### src/rtl/uart_tx_arbiter.sv
// Round-robin arbiter in front of a UART transmit controller: takes one byte per frame
// from the winning requester, strobes it out, then blocks for a full frame time.
module uart_tx_arbiter #(
    parameter int NUM_REQ      = 4,
    parameter int CLKS_PER_BIT = 434,
    parameter int FRAME_BITS   = 10
) (
    input  logic                 clk,
    input  logic                 reset,
    input  logic [NUM_REQ-1:0]   i_req,
    input  logic [8*NUM_REQ-1:0] i_data,
    output logic [NUM_REQ-1:0]   o_ack,
    output logic [7:0]           o_tx_data,
    output logic                 o_tx_ready,
    output logic                 o_busy,
    output logic [NUM_REQ-1:0]   o_grant
);

    localparam int FRAME_CYCLES = CLKS_PER_BIT * FRAME_BITS;
    localparam int CW           = $clog2(FRAME_CYCLES);
    localparam int PW           = $clog2(NUM_REQ);

    typedef enum logic [1:0] {IDLE, SEND, WAIT} state_t;

    state_t          state_q, state_d;
    logic [CW-1:0]   cnt;
    logic [PW-1:0]   ptr;
    logic [PW-1:0]   win;
    logic            win_vld;

    // Walk from the farthest offset down to ptr+1 so the nearest asserted request wins.
    always_comb begin
        win     = '0;
        win_vld = 1'b0;
        for (int i = NUM_REQ; i >= 1; i--) begin
            if (i_req[(int'(ptr) + i) % NUM_REQ]) begin
                win     = PW'((int'(ptr) + i) % NUM_REQ);
                win_vld = 1'b1;
            end
        end
    end

    always_ff @(posedge clk or negedge reset) begin
        if (!reset) begin
            state_q   <= IDLE;
            cnt       <= '0;
            ptr       <= PW'(NUM_REQ - 1);
            o_tx_data <= '0;
            o_grant   <= '0;
        end else begin
            state_q <= state_d;
            if (state_q == IDLE && win_vld) begin
                ptr       <= win;
                o_tx_data <= i_data[int'(win)*8 +: 8];
                o_grant   <= NUM_REQ'(1) << win;
            end
            // Counter reaches zero on the last WAIT cycle and stays cleared while idle.
            if (state_q == SEND)
                cnt <= CW'(FRAME_CYCLES - 1);
            else if (state_q == WAIT && cnt != '0)
                cnt <= cnt - 1'b1;
        end
    end

    always_comb begin
        state_d    = state_q;
        o_tx_ready = 1'b0;
        o_ack      = '0;
        o_busy     = 1'b0;
        case (state_q)
            IDLE: if (win_vld) state_d = SEND;
            SEND: begin
                o_tx_ready = 1'b1;
                o_ack      = o_grant;
                o_busy     = 1'b1;
                state_d    = WAIT;
            end
            WAIT: begin
                o_busy = 1'b1;
                if (cnt == '0) state_d = IDLE;
            end
            default: state_d = IDLE;
        endcase
    end

endmodule
### config.mk
export PLATFORM = asap7
export DESIGN_NAME = uart_tx_arbiter
export DESIGN_NICKNAME = d
export VERILOG_FILES = /design/src/rtl/uart_tx_arbiter.sv
export SDC_FILE = /design/constraint.sdc
export NUM_CORES = 1
export LEC_CHECK = 0
export ABC_AREA = 1
export BUFFER_PORTS_ARGS = -buffer_cell BUFx2_ASAP7_75t_R
export CAP_MARGIN = 20
export CORE_ASPECT_RATIO = 1.1
export CORE_MARGIN = 1
export CORE_UTILIZATION = 50
export CORNER = TC
export CTS_CLUSTER_DIAMETER = 5
export CTS_CLUSTER_SIZE = 28
export DETAILED_ROUTE_END_ITERATION = 16
export PLACE_DENSITY = 0.86
export SYNTH_ARGS = -nofsm -noshare
export SYNTH_HDL_FRONTEND = slang
export SYNTH_SLANG_ARGS = --single-unit
export TNS_END_PERCENT = 5
### constraint.sdc
# times in ps, capacitances in fF
create_clock -name clk -period 780 [get_ports clk]
set_input_delay 39 -clock clk [delete_from_list [all_inputs] [get_ports clk]]
set_output_delay 39 -clock clk [all_outputs]
set_load 1 [all_outputs]
## Word-level counts from Yosys, hierarchy flattened

Index checks and enable logic that the tools add are counted.

| word-level totals | value |
|---|---|
| bits in registers | 29 |
| input port bits | 38 |
| output and inout bits | 18 |

| operators by class | value |
|---|---|
| add/sub/neg operators | 5 |
| order comparisons | 4 |
| equality and inequality tests | 4 |
| shifts and indexed selects | 2 |
| muxes and demuxes | 28 |
| bitwise operators | 4 |
| reductions and logical operators | 12 |

Operators by type and width:

| cell | number |
|---|---|
| indexed part select 32 x 6 -> 8 bit | 1 |
| two-way mux 13 bit | 2 |
| less-than comparator 3 x 4 -> 1 bit, second input constant | 4 |
| two-way mux 1 bit | 14 |
| zero test 13 bit | 1 |
| nonzero test 13 bit | 1 |
| subtractor 13 x 1 -> 13 bit, second input constant | 1 |
| two-way mux 2 bit | 6 |
| OR reduction 2 bit | 5 |
| binary-select mux 1 bit (select 2 bit) | 4 |
| one-hot mux 2 bit (3 select lines) | 1 |
| adder 2 x 1 -> 2 bit, second input constant | 2 |
| adder 2 bit, second input constant | 2 |
| AND 1 bit, first input constant | 4 |
| two-way mux 4 bit | 1 |
| << shifter 1 x 2 -> 4 bit, first input constant | 1 |
| == test 2 x 1 -> 1 bit, second input constant | 1 |
| == test 2 bit, second input constant | 1 |
| logical AND 1 bit | 2 |
| zero test 2 bit | 1 |
| != test 2 x 1 -> 1 bit, second input constant | 1 |
| != test 2 bit, second input constant | 1 |
| AND reduction 2 bit | 1 |
| nonzero test 2 bit | 1 |

## Longest topological paths before layout

Gate-level depths: netlist of run 1.

| logic depth | value |
|---|---|
| depth after elaboration | 12 |
| gate-level depth with buffers | 12 |
| mapped depth without buffers | 11 |

## Worst setup path after synthesis of run 1

No wires, ideal clock.

| timing | value |
|---|---|
| path type | register to register |
| from | register ptr[0] |
| to | register o_tx_data[0] |
| setup time | 23.1 ps |
| arrival | 313.4 ps |
| data required time | 756.9 ps |
| slack | 443.5 ps |
| stages on the path, launching flop included | 12 |
| path buffers | 2 |
| path through | DFFASRHQNx1 BUFx12f INVx4 AND2x4 OAI21x1 NAND2x2 AOI211x1 NOR2x1 BUFx3 AND2x2 OAI21x1 AOI21x1 |

| between the ends | value |
|---|---|
| cells in the longest elaborated chain, start to end | 9 |

RTL lines:

| item | RTL line | RTL |
|---|---|---|
| from (decl) | 27 | `logic [PW-1:0] ptr;` |
| from (signal assigned) | 47 | `ptr <= PW'(NUM_REQ - 1);` |
| from (signal assigned) | 53 | `ptr <= win;` |
| adder 2 x 1 -> 2 bit | 36, 37 |  |
| binary-select mux 1 bit (select 2 bit) | 36 | `if (i_req[(int'(ptr) + i) % NUM_REQ]) begin` |
| two-way mux 1 bit (not written as such) (2 in series) | 36 |  |
| two-way mux 2 bit or two-way mux 1 bit (tied branches) (4 in series) | 36 |  |
| indexed part select 32 x 6 -> 8 bit or logical AND 1 bit (tied branches) | 54, 52 |  |
| to (signal assigned) | 54 | `o_tx_data <= i_data[int'(win)*8 +: 8];` |
| to (decl) | 13 | `output logic [7:0] o_tx_data,` |

Parallel ways exist; a longest one is shown, timed or not. The select of a mux whose other input is x is not followed.
A chain may end at the register's enable or synchronous reset.

## Worst setup path in the final report of run 1

| timing | value |
|---|---|
| from | register ptr[0] |
| to | register o_tx_data[5] |

Same word-level chain as after synthesis.

==> results.tsv, run 1 <==
metric	value	unit
most frequent cell on the critical path	NOR2x1	
Max Freq	2350	MHz
Worst Setup EP	o_tx_data[5]$_DFFE_PN0P_	
flops & latches, synth	29	
via count	2337	
status	completed	
row count	30	
maxcap violations	0	
Max Slew Vio Count	0	
CP required	813	ps
capturing point of the worst reg2reg path	o_tx_data[5]$_DFFE_PN0P_	
Synth cell types	32	
pin count of the biggest net entering global routing	30	
Final Net Count	376	
max incr delay on CP	107	ps
post-route cell area	38.6	um^2
PortBufs	55	
Hold Vio Cnt, Final	0	
clk buf depth	2	
Final TNS setup	0	ps
vias in the first global route	2333	
Least-Margin Pin Slew	160	ps
Syn Area/Cell	0.125	um^2
I/O pin count	56	
maximum vdd drop	0.00232	V
first-pass GRT wire length	1030	um
Hold Path Class	input port to async pin	
clock tree from TritonCTS	built	
length of routed M3 wiring	295	um
gr usage total	0.0809	
Die H	10.3	um
RSZ-0062 raised after global routing	no	
Most used DFF post-synth	DFFASRHQNx1	
DR WL M4	74	um
total clock sinks	29	
WL M2	218	um
crit path launch	ptr[0]$_DFFE_PN1P_	
Netlist Area Pre-Place	31.4	um^2
total setup buffers inserted after CTS	0	
Post-synth ARST share	1.00	
worst r2r path cells	9	
root buffer cell	BUFx2	
sequential cell area fraction in the yosys report	0.350	
die footprint	98.6	um^2
CP max FO	19	
crit-path cells	AND2x2 -> NOR2x1 -> NAND2x1 -> OR3x1 -> NAND3x1 -> INVx2 -> OAI21x1 -> NOR2x1 -> AOI21x1	
final WL	607	um
Pwr Total	0.369	mW
# H-tree levels	2	
Final HPWL DP	494	um
residual DRC count	0	
Final Hold Slack	6.48	ps
static leakage	25.9	nW
Core Area	60.8	um^2
worst endpoint data arrival time	458	ps
post-layout min period	425	ps
Worst Setup Path Type	register to register	
worst skew pair latency	50	ps
GRT overflow	0	
Reg clk slew, reported paths	29	ps
synth warn	1	
DIE WIDTH	9.56	um
dpl cell area	37.9	um^2
wire per inst	1.52	um
Util after Layout	0.635	
final worst path period share	0.545	
CP Capture Type	register	
First-pass DRT Iterations	4	
routability cong.	0.549	
Setup violations, final	0	
Clock Skew	5.08	ps
Slew HR	0.501	
Initial Utilization	0.517	
cts bufs inserted	5	
via density per instance	5.86	
PwrDens	9550	nW/um^2
Starting DRT DRC Count	32	
Layout area overhead	22.8	%
Antenna Nets Post-Route	0	
Inserted Diodes	0	
reg2reg start	ptr[0]$_DFFE_PN1P_	
critical path's slowest cell	DFFASRHQNx1	
cells after synthesis	252	
Reg2Reg Setup Slack	355	ps
share of cells above drive strength 1	0.324	
crit start category	register	
cts hold-fix bufs	0	
Post-CTS Resized	0	
-- layout by cell type (no fill, tap or decap) --
| cell | n |
|---|---|
| AND4x1 | 1 |
| XNOR2x2 | 1 |
| OR2x2 | 2 |
| TIEHIx1 | 29 |
| XOR2x2 | 6 |
| NAND2x2 | 1 |
| NOR2x1 | 33 |
| OAI21x1 | 27 |
| NAND2x1 | 14 |
| AND3x1 | 5 |
| AND2x4 | 1 |
| NAND3x1 | 2 |
| INVx2 | 3 |
| XOR2x1 | 1 |
| BUFx8 | 1 |
| XNOR2x1 | 1 |
| OAI22x1 | 3 |
| AOI211x1 | 2 |
| AO22x1 | 3 |
| AOI22x1 | 1 |
| BUFx2 | 61 |
| INVx1 | 45 |
| INVx3 | 1 |
| OA21x2 | 9 |
| AO21x1 | 15 |
| AND3x2 | 1 |
| DFFASRHQNx1 | 29 |
| INVx4 | 1 |
| OR4x1 | 1 |
| AOI21x1 | 15 |
| AND2x2 | 22 |
| OR3x1 | 2 |
-- stage by stage --
| stage | std cells | setup slack [ps] |
|---|---|---|
| 5_1_grt | 399 | 336 |
| 3_3_place_gp | 391 | 361 |
| 3_5_place_dp | 391 | 357 |
| 2_1_floorplan | 280 | 444 |
| 6_report | 399 | 355 |
| 4_1_cts | 399 | 355 |
-- routing by layer --
layer  global-route usage  part of all wire
M2                  0.165              0.36
M7                      0                 0
M5                 0.0224             0.030
M4                 0.0442              0.12
M3                  0.163              0.49
M6                      0                 0
-- critical path, delay by kind of cell, from the launching register on --
| kind | cells | cell delay, ps |
|---|---|---|
| and+or+nand+nor | 6 | 197 |
| DFF | 1 | 107 |
| buffers and inverters | 1 | 64 |
| AOI/OAI and AO/OA | 2 | 33 |
-- synthesized netlist by cell type (all sizes together) (3+ instances only) --
library cell / n / area, um^2
NAND2: 15 / 1.37
OAI21: 27 / 3.15
AND3: 6 / 0.539
AOI21: 15 / 1.75
BUF: 4 / 0.496
AO21: 15 / 1.31
OAI22: 3 / 0.437
AND2: 23 / 2.07
NOR2: 33 / 2.89
AO22: 3 / 0.394
INV: 49 / 2.23
DFFASRHQN: 29 / 11.0
OA21: 9 / 0.919
XOR2: 7 / 1.14
-- flip-flops by register name, indices dropped and copies added, names as in the netlist --
register / flops
cnt: 13
state_q: 2
o_tx_data: 8
o_grant: 4
ptr: 2
-- how the worst min path moves through the flow --
stage / from / to / slack, ps
floorplan: reset / ptr[0]$_DFFE_PN1P_ / 12
detailed placement: cnt[11]$_DFFE_PN0P_ / cnt[11]$_DFFE_PN0P_ / 62
CTS: reset / cnt[12]$_DFFE_PN0P_ / 7
global placement: cnt[11]$_DFFE_PN0P_ / cnt[11]$_DFFE_PN0P_ / 61
finish: reset / cnt[11]$_DFFE_PN0P_ / 6
global route: reset / cnt[10]$_DFFE_PN0P_ / 7
-- kinds of logic after synthesis --
family	Yosys count	synth area share
and+or+nand+nor	85	0.246
DFF	29	0.350
buffers and inverters	53	0.0867
AOI/OAI and AO/OA	75	0.269
xor gates and xnor gates	9	0.0468
other	1	0.00139
-- report_power, final --
part	internal (mW)	leakage (nW)	switching [mW]
Clock	0.0125	0.725	0.0152
Combinational	0.100	20.2	0.157
Sequential	0.0666	5.01	0.0176
Total	0.179	25.9	0.189
-- area by class of cell --
type                       count  area (um^2)
tie                           29         1.27
timing repair buffer          55         4.01
inverter                      49         2.23
fill                         341         22.2
clock buffer                   7        0.612
tap                           60         1.75
sequential                    29         11.0
clock inverter                 1       0.0729
multi-input combinational    169         17.7
No activity file was read; power rests on OpenSTA's default activity.
==> run 2: changes to the inputs <==
==> constraint.sdc (replaced) <==
# times in ps, capacitances in fF
create_clock -name clk -period 434 [get_ports clk]
set_input_delay 21.7 -clock clk [delete_from_list [all_inputs] [get_ports clk]]
set_output_delay 21.7 -clock clk [all_outputs]
set_load 1 [all_outputs]
==> run 2 against run 1 <==
  * Sequential share of layout area down 0.42 points
  * Via count up 2.0%
  * Clock-buffer cell count is the same
  * Largest cell class unchanged
  * Critical path type unchanged
  * Global-route usage is 0.31 points lower
  * Highest routed layer unchanged
==> results.tsv, run 2 (same netlist as run 1, synthesis figures left out) <==
metric	value	unit
status	completed	
Initial Utilization	0.517	
wire per inst	1.47	um
WL M2	199	um
post-route setup slack	55.7	ps
Inserted Diodes	0	
die footprint	98.6	um^2
Layout fillers	319	
Setup violations, final	0	
clk buf depth	2	
DIE WIDTH	9.56	um
Least-Margin Pin Slew	136	ps
routability cong.	0.547	
via density per instance	5.90	
gr usage total	0.0778	
# H-tree levels	2	
first-pass GRT wire length	991	um
CP max FO	9	
cts bufs inserted	5	
max incr delay on CP	108	ps
row count	30	
worst skew pair latency	52	ps
residual DRC count	0	
post-layout min period	378	ps
Max Freq	2640	MHz
static leakage	26.8	nW
top flop regs	cnt (13), o_tx_data (8), o_grant (4)	
Starting DRT DRC Count	37	
Worst Setup Path Type	register to register	
Layout area overhead	24.7	%
Reg clk slew, reported paths	34	ps
Buffers & Inverters on Critical Path	1	
vias in the first global route	2275	
CP required	470	ps
via count	2383	
Largest register FFs	13	
Comb power frac	0.688	
GRT overflow	0	
maximum vdd drop	0.00488	V
pre-CTS WS	56.1	ps
Final TNS setup	0	ps
Pint	0.338	mW
final worst path period share	0.872	
Hold Path Class	input port to register	
Most flops, register	cnt	
I/O pin count	56	
RSZ-0062 raised after global routing	no	
most common cell after layout, fill and taps aside	BUFx2	
switching share of power	0.504	
Final HPWL DP	484	um
most frequent cells in the layout	BUFx2 (62), INVx1 (45), NOR2x1 (33)	
Slew HR	0.575	
Clock Skew	6.02	ps
Core Area	60.8	um^2
Clock Power Share	0.091	
DR WL M4	84	um
pin count of the biggest net entering global routing	30	
worst endpoint data arrival time	414	ps
Final Net Count	381	
most frequent cell on the critical path	OAI21x1	
clock tree from TritonCTS	built	
Util after Layout	0.645	
Antenna Nets Post-Route	0	
Post-CTS Resized	0	
PortBufs	55	
final WL	592	um
share of power burned in registers	0.221	
crit start category	register	
total setup buffers inserted after CTS	0	
length of routed M3 wiring	289	um
P_sw	0.343	mW
Die H	10.3	um
PwrDens	17400	nW/um^2
Max Slew Vio Count	0	
CP delay by family, top	compound AO/OA/AOI/OAI gates	
crit-path cells	AND2x2 -> NOR2x1 -> INVx1 -> AOI21x1 -> OAI21x1 -> NAND2x1 -> OAI21x1 -> OAI21x1 -> NOR2x1 -> AOI21x1	
First-pass DRT Iterations	3	
total clock sinks	29	
root buffer cell	BUFx2	
share of cells above drive strength 1	0.334	
critical path's slowest cell	DFFASRHQNx1	
Hold Vio Cnt, Final	0	
CP Capture Type	register	
maxcap violations	0	
cts hold-fix bufs	2	
==> run 2: path summary, 6_finish.rpt <==
check | cells past startpoint | end | slack [ps] | from
worst min register to register | 1 | cnt[11]$_DFFE_PN0P_ | 59 | cnt[11]$_DFFE_PN0P_
min in group asynchronous | 2 | cnt[6]$_DFFE_PN0P_ | 1 | reset
worst min-delay path | 5 | o_tx_data[5]$_DFFE_PN0P_ | 0.2 | i_data[13]
max in group asynchronous | 2 | ptr[0]$_DFFE_PN1P_ | 364 | reset
worst max-delay path | 10 | o_tx_data[3]$_DFFE_PN0P_ | 56 | ptr[0]$_DFFE_PN1P_
worst max register to register | 10 | o_tx_data[3]$_DFFE_PN0P_ | 56 | ptr[0]$_DFFE_PN1P_
==> run 2: layout make-up <==
| cell class | count | area, um^2 | area share |
|---|---|---|---|
| repair buffers | 60 | 4.42 | 0.113 |
| tie cells | 29 | 1.27 | 0.0324 |
| multi-input cells | 169 | 17.7 | 0.451 |
| inverters | 49 | 2.23 | 0.0569 |
| clock buffers | 7 | 0.773 | 0.0197 |
| clock inverters | 1 | 0.0875 | 0.00223 |
| flip-flops and latches | 29 | 11.0 | 0.281 |
| well taps | 60 | 1.75 | 0.0446 |
==> run 2: tightest hold or removal path, cell delays in order <==
cell and delay, ps:
BUFx2 15, INVx1 8, OAI21x1 9, NOR2x1 10
AOI21x1 9
==> run 2: per-layer routing <==
| metal | GRT usage | share of wire | vias to the layer above |
|---|---|---|---|
| M4 | 0.0463 | 0.14 | 24 |
| M3 | 0.153 | 0.49 | 163 |
| M2 | 0.159 | 0.34 | 1247 |
| M7 | 0 | 0 | - |
| M1 | - | - | 949 |
| M5 | 0.0233 | 0.030 | 0 |
| M6 | 0 | 0 | 0 |
==> run 2: power groups by stage <==
| stage | clock network [mW] | registers, mW | logic, mW |
|---|---|---|---|
| after detailed placement | 0 | 0.153 | 0.469 |
| after floorplan | 0 | 0.143 | 0.412 |
| after global routing | 0.0643 | 0.154 | 0.492 |
| after CTS | 0.0619 | 0.151 | 0.470 |
| final | 0.0617 | 0.151 | 0.469 |
| after global placement | 0 | 0.152 | 0.461 |
==> run 2: metrics by stage <==
stage	instances	hold slack, ps	total power, mW	instance area (um^2)
floorplan	280	-4.97	0.555	32.7
global placement	394	48.0	0.614	38.2
detailed placement	394	48.4	0.622	38.2
CTS	404	0.225	0.683	39.2
global route	404	0.0130	0.709	39.2
finish	404	0.190	0.681	39.2
==> run 3: changes to the inputs <==
--- a/config.mk
+++ b/config.mk
@@ -10,12 +10,12 @@
 export CAP_MARGIN = 20
 export CORE_ASPECT_RATIO = 1.1
 export CORE_MARGIN = 1
-export CORE_UTILIZATION = 50
+export CORE_UTILIZATION = 55
 export CORNER = TC
 export CTS_CLUSTER_DIAMETER = 5
 export CTS_CLUSTER_SIZE = 28
 export DETAILED_ROUTE_END_ITERATION = 16
-export PLACE_DENSITY = 0.86
+export PLACE_DENSITY = 0.92
 export SYNTH_ARGS = -nofsm -noshare
 export SYNTH_HDL_FRONTEND = slang
 export SYNTH_SLANG_ARGS = --single-unit
==> run 3 against run 2 <==
  * Power up 0.24%
  * Clock-buffer cell count up 1
  * Combinational power about the same
  * Critical path type unchanged
  * Largest cell class unchanged
  * Largest power group unchanged
==> results.tsv, run 3 (same netlist as run 1, synthesis figures left out) <==
metric	value	unit
CP delay by family, top	simple AND/OR/NAND/NOR gates	
static leakage	26.9	nW
vias in the first global route	2361	
Initial Utilization	0.559	
RSZ-0062 raised after global routing	no	
die footprint	91.4	um^2
Most flops, register	cnt	
final WL	601	um
critical path's slowest cell	DFFASRHQNx1	
I/O pin count	56	
gr usage total	0.0876	
wire per inst	1.50	um
Max Freq	2620	MHz
CP required	467	ps
Starting DRT DRC Count	52	
PortBufs	55	
Final Net Count	381	
Reg2Reg Setup Slack	52	ps
status	completed	
Clock Skew	4.15	ps
crit-path cells	NOR2x1 -> NOR2x1 -> INVx1 -> AOI21x1 -> OAI21x1 -> NAND2x1 -> OAI21x1 -> NOR2x1 -> NOR2x1 -> AOI21x1	
worst skew pair latency	50	ps
Min-Delay Path Depth	5	
CP max FO	9	
logic depth of the worst path, buffers included	10	
worst endpoint data arrival time	415	ps
clk buf depth	2	
row count	29	
worst r2r path cells	10	
most frequent cell on the critical path	NOR2x1	
clock tree from TritonCTS	built	
root buffer cell	BUFx2	
routability cong.	0.552	
maxcap violations	0	
pin count of the biggest net entering global routing	30	
Inserted Diodes	0	
Layout fillers	293	
Post-CTS Resized	0	
residual DRC count	0	
Antenna Nets Post-Route	0	
post-layout min period	382	ps
Die H	9.93	um
First-pass DRT Iterations	3	
DIE WIDTH	9.21	um
Final HPWL DP	485	um
CP Capture Type	register	
Buffers & Inverters on Critical Path	1	
maximum vdd drop	0.00526	V
PwrDens	17400	nW/um^2
# H-tree levels	2	
Hold Path Class	input port to register	
Least-Margin Pin Slew	132	ps
crit start category	register	
GRT overflow	0	
total clock sinks	29	
via count	2383	
Finished Layout Cells	402	
via density per instance	5.93	
Slew HR	0.587	
most common cell after layout, fill and taps aside	BUFx2	
Worst Setup Path Type	register to register	
final worst path period share	0.880	
first-pass GRT wire length	1050	um
top flop regs	cnt (13), o_tx_data (8), o_grant (4)	
Final TNS setup	0	ps
max incr delay on CP	109	ps
Layout area overhead	24.7	%
cts bufs inserted	5	
Core Area	56.2	um^2
placed instance count	392	
Max Slew Vio Count	0	
Hold Vio Cnt, Final	0	
share of cells above drive strength 1	0.334	
Largest register FFs	13	
Reg clk slew, reported paths	30	ps
most frequent cells in the layout	BUFx2 (62), INVx1 (45), NOR2x1 (33)	
Setup violations, final	0	
## run 3: tightest hold or removal path: stages
cell and delay, ps:
BUFx2 15, INVx1 8, OAI21x1 9, NOR2x1 10, AOI21x1 9
## run 3: repair_timing
| item | 4_1_cts | 5_1_grt |
|---|---|---|
| endpoints found under the hold margin | 27 | 1 |
| hold buffers | 1 | 1 |
| setup buffers | 0 | 0 |
## run 3: power breakdown
group	switching, mW	leakage (nW)	internal (mW)	total [mW]
Clock	0.0281	1.13	0.0366	0.0647
Sequential	0.0307	5.01	0.120	0.150
Combinational	0.282	20.7	0.186	0.468
## run 3: worst paths after layout
path | startpoint | endpoint
hold reg to reg | cnt[11]$_DFFE_PN0P_ | cnt[11]$_DFFE_PN0P_
setup / recovery | ptr[0]$_DFFE_PN1P_ | o_tx_data[4]$_DFFE_PN0P_
hold / removal | i_data[3] | o_tx_data[3]$_DFFE_PN0P_
min in group asynchronous | reset | o_tx_data[7]$_DFFE_PN0P_
max in group asynchronous | reset | ptr[1]$_DFFE_PN1P_
setup reg to reg | ptr[0]$_DFFE_PN1P_ | o_tx_data[4]$_DFFE_PN0P_
## run 3: routing by layer
layer  global-route usage  up-vias  wire length (um)
M6                      0        0                 0
M4                 0.0477       24                85
M1                      -      949                 -
M5                 0.0191        0                14
M3                  0.180      154               296
M7                      0        -                 0
M2                  0.180     1256               205
## run 3: stage by stage
step / hold WS, ps / setup WS [ps] / util / power, mW / area, um^2
detailed placement: 48.9 / 56.6 / 0.678 / 0.621 / 38.1
global route: 1.43 / 34.8 / 0.697 / 0.715 / 39.2
global placement: 48.1 / 61.8 / 0.678 / 0.613 / 38.1
finish: 3.17 / 52.0 / 0.697 / 0.683 / 39.2
CTS: 2.45 / 55.0 / 0.696 / 0.685 / 39.1
floorplan: -4.97 / 97.5 / - / 0.555 / 32.7
## run 3: final cells by class
class / count / area (um^2) / share of cell area
tie cells: 29 / 1.27 / 0.0324
inverters: 49 / 2.23 / 0.0569
well taps: 58 / 1.69 / 0.0432
multi-input cells: 169 / 17.7 / 0.451
flip-flops and latches: 29 / 11.0 / 0.281
clock buffers: 8 / 0.919 / 0.0234
repair buffers: 60 / 4.42 / 0.113
